`src/rtl/prbs_seq_pkg.sv`:
```
`default_nettype none
// ============================================================================
//  Module   : prbs_seq_pkg
//  Purpose  : Shared definitions for the PRBS sequencer: FSM state encoding
//             and default parameter values.
//  Revision : 1.0 - initial release
// ============================================================================
package prbs_seq_pkg;

   localparam int OS_DEFAULT     = 4;   // clocks per symbol
   localparam int LEN_NB_DEFAULT = 16;  // burst length / symbol counter width

   typedef enum logic [2:0] {
      IDLE = 3'd0,
      SEED = 3'd1,
      RUN  = 3'd2,
      HOLD = 3'd3,
      DONE = 3'd4
   } state_t;

endpackage
`default_nettype wire

```
`src/rtl/symbol_tick_gen.sv`:
```
`default_nettype none
// ============================================================================
//  Module   : symbol_tick_gen
//  Purpose  : Symbol phase counter 0..OS-1 with clear/advance control and a
//             registered one-cycle tick for the cycle whose phase is OS-1.
//  Ports    : clock        in  system clock
//             reset        in  synchronous active-high reset
//             clear        in  force phase to 0 for the next cycle
//             advance      in  the current cycle executes a phase (RUN)
//             run_next     in  the next cycle will be a RUN cycle
//             tick_pending out next cycle's phase is OS-1 (combinational)
//             tick         out registered strobe, high in a RUN cycle at OS-1
//  Revision : 1.0 - initial release
// ============================================================================
module symbol_tick_gen #(
   parameter int OS = 4
) (
   input  logic clock,
   input  logic reset,
   input  logic clear,
   input  logic advance,
   input  logic run_next,
   output logic tick_pending,
   output logic tick
);

   localparam int            PW      = $clog2(OS);
   localparam logic [PW-1:0] PH_LAST = PW'(OS - 1);

   // phase holds the phase the next RUN cycle will execute once a RUN cycle
   // has passed; during HOLD it is frozen so the run resumes where it stopped.
   logic [PW-1:0] phase;
   logic [PW-1:0] phase_next;

   always_comb begin
      phase_next = phase;
      if (clear) begin
         phase_next = '0;
      end else if (advance) begin
         phase_next = (phase == PH_LAST) ? '0 : phase + 1'b1;
      end
   end

   assign tick_pending = (phase_next == PH_LAST);

   always_ff @(posedge clock) begin
      if (reset) begin
         phase <= '0;
         tick  <= 1'b0;
      end else begin
         phase <= phase_next;
         tick  <= run_next & tick_pending;
      end
   end

endmodule
`default_nettype wire

```
`src/rtl/prbs_sequencer.sv`:
```
`default_nettype none
// ============================================================================
//  Module   : prbs_sequencer
//  Purpose  : Sequences the PRBS generator(s): reseed pulse, enable level and
//             a valid strobe every OS clocks; counts symbols for burst
//             (i_burst_len > 0) or continuous (i_burst_len == 0) runs.
//  Ports    : clock         in  system clock
//             i_reset       in  synchronous active-high reset
//             i_enable      in  run enable; low pauses an active run
//             i_start       in  one-cycle start request
//             i_stop        in  one-cycle abort request
//             i_burst_len   in  symbols per run, latched on accepted start
//             o_prbs_reset  out one-cycle reseed pulse
//             o_prbs_enable out high in RUN/HOLD
//             o_prbs_valid  out one-cycle symbol strobe
//             o_busy        out high in SEED/RUN/HOLD
//             o_done        out one-cycle burst completion pulse
//             o_sym_count   out symbols issued in current/last run
//  Revision : 1.0 - initial release
// ============================================================================
module prbs_sequencer
   import prbs_seq_pkg::*;
#(
   parameter int OS     = OS_DEFAULT,
   parameter int LEN_NB = LEN_NB_DEFAULT
) (
   input  logic              clock,
   input  logic              i_reset,
   input  logic              i_enable,
   input  logic              i_start,
   input  logic              i_stop,
   input  logic [LEN_NB-1:0] i_burst_len,
   output logic              o_prbs_reset,
   output logic              o_prbs_enable,
   output logic              o_prbs_valid,
   output logic              o_busy,
   output logic              o_done,
   output logic [LEN_NB-1:0] o_sym_count
);

   state_t            state;
   state_t            next_state;
   logic [LEN_NB-1:0] burst_len;
   logic              tick_pending;
   logic              run_next;
   logic              count_inc;
   logic              last_symbol;

   // The symbol that completes a burst is the one strobed in this cycle
   // (o_sym_count already includes it).
   assign last_symbol = o_prbs_valid && (burst_len != '0) && (o_sym_count == burst_len);

   always_comb begin
      next_state = state;
      case (state)
         IDLE: begin
            if (i_start && !i_stop) next_state = SEED;
         end
         SEED: begin
            if (i_stop)         next_state = IDLE;
            else if (!i_enable) next_state = HOLD;
            else                next_state = RUN;
         end
         RUN: begin
            if (i_stop)           next_state = IDLE;
            else if (last_symbol) next_state = DONE;
            else if (!i_enable)   next_state = HOLD;
         end
         HOLD: begin
            if (i_stop)        next_state = IDLE;
            else if (i_enable) next_state = RUN;
         end
         DONE:    next_state = IDLE;
         default: next_state = IDLE;
      endcase
   end

   assign run_next  = (next_state == RUN);
   assign count_inc = run_next && tick_pending;

   symbol_tick_gen #(
      .OS (OS)
   ) u_tick (
      .clock        (clock),
      .reset        (i_reset),
      .clear        ((state != RUN) && (state != HOLD)),
      .advance      (state == RUN),
      .run_next     (run_next),
      .tick_pending (tick_pending),
      .tick         (o_prbs_valid)
   );

   // Outputs are registered from the next-state decode so each one lines up
   // with the cycle its state is current.
   always_ff @(posedge clock) begin
      if (i_reset) begin
         state         <= IDLE;
         burst_len     <= '0;
         o_prbs_reset  <= 1'b0;
         o_prbs_enable <= 1'b0;
         o_busy        <= 1'b0;
         o_done        <= 1'b0;
         o_sym_count   <= '0;
      end else begin
         state         <= next_state;
         o_prbs_reset  <= (next_state == SEED);
         o_prbs_enable <= (next_state == RUN) || (next_state == HOLD);
         o_busy        <= (next_state == SEED) || (next_state == RUN) || (next_state == HOLD);
         o_done        <= (next_state == DONE);
         if ((state == IDLE) && (next_state == SEED)) begin
            burst_len   <= i_burst_len;
            o_sym_count <= '0;
         end else if (count_inc) begin
            o_sym_count <= o_sym_count + 1'b1;
         end
      end
   end

endmodule
`default_nettype wire

```
`config.mk`:
```
export PLATFORM = asap7
export DESIGN_NAME = prbs_sequencer
export DESIGN_NICKNAME = d
export VERILOG_FILES = /design/src/rtl/prbs_seq_pkg.sv /design/src/rtl/symbol_tick_gen.sv /design/src/rtl/prbs_sequencer.sv
export SDC_FILE = /design/constraint.sdc
export NUM_CORES = 1
export LEC_CHECK = 0
export BUFFER_PORTS_ARGS = -buffer_cell BUFx2_ASAP7_75t_R
export CAP_MARGIN = 20
export CORE_MARGIN = 1.2
export CORE_UTILIZATION = 56
export CORNER = BC
export CTS_CLUSTER_SIZE = 24
export DETAILED_ROUTE_END_ITERATION = 10
export PLACE_DENSITY_LB_ADDON = 0.08
export SLEW_MARGIN = 20
export SYNTH_ARGS = -nofsm -noshare
export SYNTH_HDL_FRONTEND = slang
export SYNTH_SLANG_ARGS = --single-unit
```
`constraint.sdc`:
```
# times in ps, capacitances in fF
create_clock -name clock -period 300 [get_ports clock]
set_clock_uncertainty 5 [all_clocks]
set_input_delay 15 -clock clock [delete_from_list [all_inputs] [get_ports clock]]
set_output_delay 15 -clock clock [all_outputs]
set_load 0.5 [all_outputs]
```
==> metrics.md, run 1 <==
| Metric | Value |
|---|---|
| Worst min path class | `input pin to register` |
| Die W | `9.56 um` |
| Post-Layout Inst Area | `35.9 um2` |
| Status | `finished clean` |
| Final Hold Fails | `0` |
| MaxCap Viol Count | `0` |
| DR vias | `2136` |
| Post-DP HPWL | `406 um` |
| Top FF cell, synth | `DFFHQNx1` |
| DRT Pass-1 Iters | `5` |
| Most used routing layer | `M2` |
| Pins Over Slew Limit | `0` |
| Area contributors post-synth | `DFFHQNx1 41%, OA211x2 12%, OAI21x1 6.1%` |
| Area fraction of the dominant cell type after synthesis | `40.6%` |
| CORE AREA | `47.7 um2` |
| Seq/Total Area, Yosys | `40.6%` |
| TritonCTS Buffers | `5` |
| RSZ-0062 raised after global routing | `false` |
| Share of layout cells above drive strength 1 | `51.7%` |
| Combinational fraction of design power | `15.7%` |
| Avg Vias per Cell | `6.32` |
| Yosys warns | `1` |
| Count of state elements after synthesis | `40` |
| Remaining Overflow, GRT | `0` |
| Smallest hold slack | `0.893 ps` |
| Switch share | `25.2%` |
| Post-CTS sizing | `0` |
| First-pass GRT wire length | `888 um` |
| CP arrival | `303 ps` |
| WL per Instance | `1.63 um` |
| Sequential cell area | `11.7 um2` |
| Fin nets | `308` |
| Setup_tns | `0 ps` |
| CTS sink count | `40` |
| Final wirelength | `552 um` |
| Yosys top cell by area | `DFFHQNx1` |
| Clk pin slew, worst setup/hold paths | `26 ps` |
| Pwr/cell area | `10600 nW/um2` |
| Cells after Synth | `212` |
| Number of distinct library cells after synthesis | `27` |
| Syn_nets | `233` |
| Die Y | `9.56 um` |
| Crit end category | `register` |
| FILL cells | `242` |
| Residual DRC | `0` |
| Post-Syn Area | `28.7 um2` |
| GRT Total Usage | `7.70%` |
| Final period util | `92.0%` |
| P&R area growth vs syn | `25.0%` |
| 1st-iter DRT viols | `45` |
| CP Launch Type | `register` |
| Reg power frac | `57.0%` |
| Fin crit period | `276 ps` |
| GPL Wtd Cong | `0.533` |
| Quantity of hold-fixing buffers added after cts | `20` |
| Grt M3 use | `15.8%` |
| Slew margin rel. | `73.3%` |
| Clock power frac | `27.3%` |
| Io pins | `42` |
| Net Sw Power | `95.8 uW` |
| Peak fanout along the critical path | `6` |
| Rows | `25` |
| Placed Instance Area | `32.8 um2` |
| Pin count of the biggest net entering global routing | `26` |
| Number of global-route vias before repair | `1998` |
| Average instance area after synthesis | `0.135 um2` |
| Ant. Diodes | `0` |
| GR M2 Demand/Resource | `15.9%` |
| WP data required | `327 ps` |
| CTS tree | `built` |
| Post-layout worst setup margin | `24.1 ps` |
| Worst slew pin tran | `85.5 ps` |
| # H-tree levels | `2` |
| Critical path type | `register to register` |
| Initial Util | `60.1%` |
| Antenna Violating Nets Remaining | `0` |
| Max VDD drop | `0.00299 V` |
| Maximum clock path buffer count | `2` |
| Fraction of registers with async set/reset | `0%` |
| Leak | `0.0226 uW` |
| Root buffer cell | `BUFx2` |
| Multi-input logic area | `15.0 um2` |
| Int Power | `284 uW` |
| Setup-failing EPs final | `0` |
| F_max | `3620 MHz` |
| Worst skew pair latency | `39 ps` |
| Input/output buffers | `41` |
| Pwr Total | `380 uW` |
| Pre-CTS setup slack | `24.1 ps` |
| M4 Usage GRT | `3.06%` |
| Die area | `91.4 um2` |
| Post-CTS Setup Bufs | `0` |
## power groups by stage
stage / registers [uW] / clock network, uW / logic [uW]
final: 217 / 104 / 59.7
after CTS: 217 / 105 / 55.6
after floorplan: 223 / 0 / 41.2
after detailed placement: 225 / 0 / 49.9
after global placement: 225 / 0 / 49.6
after global routing: 218 / 110 / 62.4
## metal layers
layer	wire length, um	vias to the layer above
M1	-	890
M2	205	1111
M3	276	109
M4	46	26
M5	24	0
M6	0	0
M7	0	-
## layout by cell type, fill, tap and decap left out, drive strengths merged
cell type / n
OA21: 4
BUF: 87
AO31: 1
AOI21: 2
AND5: 3
XOR2: 5
OR2: 7
NAND2: 17
AND3: 5
AOI221: 1
INV: 28
AND2: 3
AND4: 8
NOR2: 1
NOR3: 3
AOI22: 1
DFFHQN: 40
OR3: 10
OAI21: 15
AO21: 2
OR5: 1
XNOR2: 10
OA211: 29
OR4: 5
## flip-flops by register name (all words and copies together), names as in the netlist
name and flops:
burst_len 16, o_sym_count 16, u_tick.phase 2, o_busy 1, o_done 1, o_prbs_enable 1
o_prbs_reset 1, state 1, u_tick.tick 1
## per-stage QoR
stage | instances | utilization, %
after floorplan | 212 | -
after global placement | 297 | 68.8
after detailed placement | 297 | 68.8
after CTS | 325 | 73.2
after global routing | 338 | 75.1
final | 338 | 75.1
## worst max-delay path, cell delays in order, from the launching register on
cell	delay (ps)
DFFHQNx1	47
OR4x1	38
OR3x1	31
OR3x2	32
OR4x2	42
OR5x1	41
OAI21x1	11
AND3x2	21
## worst paths after layout
| path | from | endpoint | slack [ps] | depth (start not counted) |
|---|---|---|---|---|
| worst min-delay path | i_reset | o_sym_count[11] | 0.9 | 4 |
| worst min register to register | o_prbs_enable | u_tick.phase[0] | 45 | 2 |
| worst max-delay path | o_sym_count[3] | o_sym_count[15] | 24 | 7 |
| worst max register to register | o_sym_count[3] | o_sym_count[15] | 24 | 7 |
## cell type report
class                   instances  area share [%]
multi-input cells             133            41.9
flip-flops and latches         40            32.5
repair buffers                 79            16.4
well taps                      50            4.06
inverters                      28            3.41
clock buffers                   8            1.75
## synth_stat cells (all sizes together) (3+ instances only)
cell type and instances:
AND2 3, AND3 5, AND4 8, AND5 3, BUF 11, DFFHQN 40, INV 28, NAND2 17
NOR3 3, OA21 4, OA211 29, OAI21 15, OR2 7, OR3 10, OR4 5, XNOR2 10
XOR2 5
## kinds of logic (layout without fill, tap and decap cells)
logic type             after synthesis  count (layout)  synth area share (%)
AO/OA/AOI/OAI                       55              55                  22.8
XOR/XNOR                            15              15                  8.38
buffers and inverters               39             115                  7.06
flip-flops                          40              40                  40.6
AND/OR/NAND/NOR                     63              63                  21.2
Power figures use the tool's default switching activity.
==> run 2, diff against run 1 <==
REMOVE_ABC_BUFFERS = 1   (was default)
==> metrics.md, run 2 (synthesized netlist as in run 1, its figures left out) <==
| Metric | Value |
|---|---|
| Status | `finished clean` |
| Clk pin slew, worst setup/hold paths | `26 ps` |
| Post-Layout Inst Area | `35.6 um2` |
| Worst skew pair latency | `39 ps` |
| Worst slew pin tran | `89.9 ps` |
| Rows | `25` |
| CP Launch Type | `register` |
| Pre-CTS setup slack | `25.0 ps` |
| WL per Instance | `1.76 um` |
| CORE AREA | `47.7 um2` |
| WL M4 | `45 um` |
| GRT Total Usage | `7.85%` |
| CTS sink count | `40` |
| Largest regs | `burst_len: 16 flops, o_sym_count: 16 flops, u_tick.phase: 2 flops` |
| Io pins | `42` |
| Hold EP | `burst_len[7]` |
| Die Y | `9.56 um` |
| Antenna Violating Nets Remaining | `0` |
| GPL Wtd Cong | `0.555` |
| Maximum clock path buffer count | `2` |
| Input/output buffers | `41` |
| Post-CTS sizing | `0` |
| Placed Instance Area | `32.8 um2` |
| MaxCap Viol Count | `0` |
| Fin nets | `303` |
| Pin count of the biggest net entering global routing | `33` |
| Crit end category | `register` |
| Hold Startpoint | `i_burst_len[7]` |
| Max VDD drop | `0.00246 V` |
| Commonest non-fill, non-tap cell in the layout | `BUFx2` |
| WP data required | `327 ps` |
| Worst r2r dst | `o_sym_count[15]` |
| Number of global-route vias before repair | `2010` |
| Residual DRC | `0` |
| Fin crit period | `275 ps` |
| Critical path type | `register to register` |
| WL M3 | `280 um` |
| Worst R2R Path Depth | `7` |
| Final period util | `91.8%` |
| Slew margin rel. | `71.9%` |
| Peak fanout along the critical path | `6` |
| Avg Vias per Cell | `6.59` |
| First-pass GRT wire length | `908 um` |
| WL M2 | `230 um` |
| Worst Hold Depth | `3` |
| Setup-failing EPs final | `0` |
| 1st-iter DRT viols | `37` |
| Commonest non-fill, non-tap cells in the layout | `75 x BUFx2, 40 x DFFHQNx1, 29 x OA211x2` |
| RSZ-0062 raised after global routing | `false` |
| Post-CTS Setup Bufs | `0` |
| Leak | `0.0225 uW` |
| TritonCTS Buffers | `5` |
| Setup_tns | `0 ps` |
| Post-layout worst setup margin | `24.7 ps` |
| Remaining Overflow, GRT | `0` |
| DRT Pass-1 Iters | `3` |
| Initial Util | `60.1%` |
| Pins Over Slew Limit | `0` |
| Final Hold Fails | `0` |
| DR vias | `2188` |
| Pwr/cell area | `11000 nW/um2` |
| Post-DP HPWL | `414 um` |
| Uppermost layer routed | `M5` |
| P&R area growth vs syn | `23.9%` |
| CP arrival | `302 ps` |
| Die area | `91.4 um2` |
| CTS tree | `built` |
| Worst min path class | `input pin to register` |
| Root buffer cell | `BUFx2` |
| Share of layout cells above drive strength 1 | `50.7%` |
| # H-tree levels | `2` |
| Final wirelength | `583 um` |
| F_max | `3630 MHz` |
| R2r startpoint | `o_sym_count[3]` |
| Reg-to-reg setup timing slack | `25 ps` |
| Ant. Diodes | `0` |
| Quantity of hold-fixing buffers added after cts | `18` |
| Die W | `9.56 um` |
## run 2: layer usage
metal  track usage [%]  up-vias
M7                   0        -
M6                   0        0
M5                2.99        0
M4                2.69       27
M3                14.9      115
M2                17.6     1167
M1                   -      879
## run 2: per-stage QoR
step                total power [uW]  utilization (%)  std cells  hold slack, ps
global placement                 274             68.8        297            20.8
global route                     398             74.5        332          0.0333
floorplan                        264                -        201            4.73
detailed placement               275             68.8        297            21.0
finish                           389             74.5        332            1.28
CTS                              386             72.9        322          0.0600
## run 2: cell type report
class / count / area [um2]
clock buffers: 7 / 0.671
fillers: 246 / 12.2
inverters: 28 / 1.22
multi-input cells: 133 / 15.0
flip-flops and latches: 40 / 11.7
well taps: 50 / 1.46
repair buffers: 74 / 5.53
## run 2: worst max-delay path by stage
stage                        start         endpoint  depth (start not counted)
floorplan           o_sym_count[4]   o_sym_count[0]                          7
global placement    o_sym_count[3]  o_sym_count[15]                          7
detailed placement  o_sym_count[3]  o_sym_count[15]                          7
CTS                 o_sym_count[3]  o_sym_count[15]                          7
global route        o_sym_count[3]  o_sym_count[15]                          7
finish              o_sym_count[3]  o_sym_count[15]                          7
## run 2: power by group
group | total, uW | leakage [uW] | internal (uW) | switching (uW)
Clock | 113 | 0.000489 | 49.3 | 64.0
Combinational | 59.3 | 0.0155 | 35.9 | 23.4
Sequential | 217 | 0.00655 | 209 | 8.18
## run 2: critical path, stage by stage, from the launching register on
cell,delay [ps]
DFFHQNx1,48
OR4x1,37
OR3x1,31
OR3x2,33
OR4x2,41
OR5x1,41
OAI21x1,11
AND3x2,21
==> run 3, diff against run 2 <==
clock period = 280 ps   (was 300 ps; I/O delays follow)
==> metrics.md, run 3 (synthesized netlist as in run 1, its figures left out) <==
| Metric | Value |
|---|---|
| Final Hold Fails | `0` |
| CP peak stage delay | `48 ps` |
| Post-DP HPWL | `407 um` |
| RSZ-0062 raised after global routing | `false` |
| Final wirelength | `575 um` |
| Combinational fraction of design power | `15.9%` |
| P&R area growth vs syn | `25.5%` |
| WL M3 | `269 um` |
| Critical path type | `register to register` |
| Int Power | `305 uW` |
| Die area | `91.4 um2` |
| Slew margin rel. | `70.0%` |
| CORE AREA | `47.7 um2` |
| Leak | `0.0228 uW` |
| Clock power frac | `27.2%` |
| Share of layout cells above drive strength 1 | `52.1%` |
| Worst slew pin tran | `95.9 ps` |
| Final Non-Filler Cells | `340` |
| FILL cells | `264` |
| Rows | `25` |
| Largest regs | `burst_len: 16 flops, o_sym_count: 16 flops, u_tick.phase: 2 flops` |
| GPL Wtd Cong | `0.553` |
| Final period util | `96.1%` |
| Pins Over Slew Limit | `0` |
| Peak fanout along the critical path | `6` |
| F_max | `3720 MHz` |
| Io pins | `42` |
| Placed Cells | `298` |
| Multi-input logic area | `15.0 um2` |
| Smallest hold slack | `2.16 ps` |
| Status | `finished clean` |
| Ant. Diodes | `0` |
| Root buffer cell | `BUFx2` |
| Post-CTS Setup Bufs | `0` |
| GRT Total Usage | `8.11%` |
| TritonCTS Buffers | `5` |
| Initial Util | `60.1%` |
| Antenna Violating Nets Remaining | `0` |
| WP data required | `307 ps` |
| CP Cell Sequence | `OR4x1 -> OR3x1 -> OR3x2 -> OR4x2 -> OR5x1 -> OAI21x1 -> AND3x2` |
| WL M4 | `45 um` |
| Reg power frac | `56.9%` |
| CP Launch Type | `register` |
| Input/output buffers | `41` |
| Commonest non-fill, non-tap cells in the layout | `82 x BUFx2, 40 x DFFHQNx1, 29 x OA211x2` |
| Max VDD drop | `0.00212 V` |
| Maximum clock path buffer count | `2` |
| CTS tree | `built` |
| Clk pin slew, worst setup/hold paths | `27 ps` |
| WL M2 | `233 um` |
| R2r startpoint | `o_sym_count[3]` |
| Pwr/cell area | `11300 nW/um2` |
| Worst skew pair latency | `40 ps` |
| Post-Route Utilization | `75.5%` |
| First-pass GRT wire length | `932 um` |
| Switch share | `25.2%` |
| Net Sw Power | `103 uW` |
| CTS sink count | `40` |
| Die W | `9.56 um` |
| Residual DRC | `0` |
| Commonest non-fill, non-tap cell in the layout | `BUFx2` |
| CP arrival | `296 ps` |
| # H-tree levels | `2` |
| Die Y | `9.56 um` |
| DR vias | `2194` |
| Slowest-stage cell, CP | `DFFHQNx1` |
| WL per Instance | `1.69 um` |
| Remaining Overflow, GRT | `0` |
| Hold Startpoint | `i_stop` |
| Crit end category | `register` |
| Worst setup startpoint | `o_sym_count[3]` |
| Pin count of the biggest net entering global routing | `33` |
| Fin crit period | `269 ps` |
| Number of global-route vias before repair | `2096` |
| 1st-iter DRT viols | `80` |
| Setup-failing EPs final | `0` |
| MaxCap Viol Count | `0` |
| Avg Vias per Cell | `6.45` |
| DRT Pass-1 Iters | `3` |
| Fin nets | `310` |
| Pwr Total | `408 uW` |
| Worst min path class | `input pin to register` |
| Sequential cell area | `11.7 um2` |
[run 3: repair_timing]
item	CTS	global route
hold buffers	34	0
endpoints found under the hold margin	19	0
gates resized for setup	0	0
[run 3: worst max-delay path, delay by kind of cell, from the launching register on]
kind             cells  cell delay (ps)
AO/OA/AOI/OAI        1               11
flip-flops           1               48
AND/OR/NAND/NOR      6              197
[run 3: layout make-up]
class | count | share of cell area, %
timing repair buffer | 81 | 16.8
sequential | 40 | 32.4
tap | 50 | 4.05
clock buffer | 8 | 1.74
multi-input combinational | 133 | 41.7
inverter | 28 | 3.40
[run 3: final timing paths]
check               endpoint  slack [ps]  cells past startpoint
min                   o_done           2                      4
min reg2reg  u_tick.phase[0]          44                      2
max          o_sym_count[15]          11                      7
max reg2reg  o_sym_count[15]          11                      7
[run 3: power by group through the flow]
stage | clock (uW) | combinational [uW] | sequential, uW
2_1_floorplan | 0 | 43.2 | 239
5_1_grt | 116 | 67.8 | 233
6_report | 111 | 64.8 | 232
3_3_place_gp | 0 | 53.4 | 241
3_5_place_dp | 0 | 53.7 | 241
4_1_cts | 111 | 64.2 | 232
[run 3: stage by stage]
step	instance area [um2]	TNS, ps	setup WS, ps
2_1_floorplan	27.9	-13.2	-6.76
3_3_place_gp	32.9	0	14.3
3_5_place_dp	32.9	0	10.7
4_1_cts	36.0	0	12.0
5_1_grt	36.0	0	3.73
6_report	36.0	0	10.9
[run 3: metal layers]
metal  GRT usage (%)  vias to the layer above  part of all wire (%)
M2              18.4                     1152                    41
M5              3.37                        0                   4.5
M7                 0                        -                     0
M6                 0                        0                     0
M4              2.51                       29                   7.8
M3              15.3                      119                    47
M1                 -                      894                     -
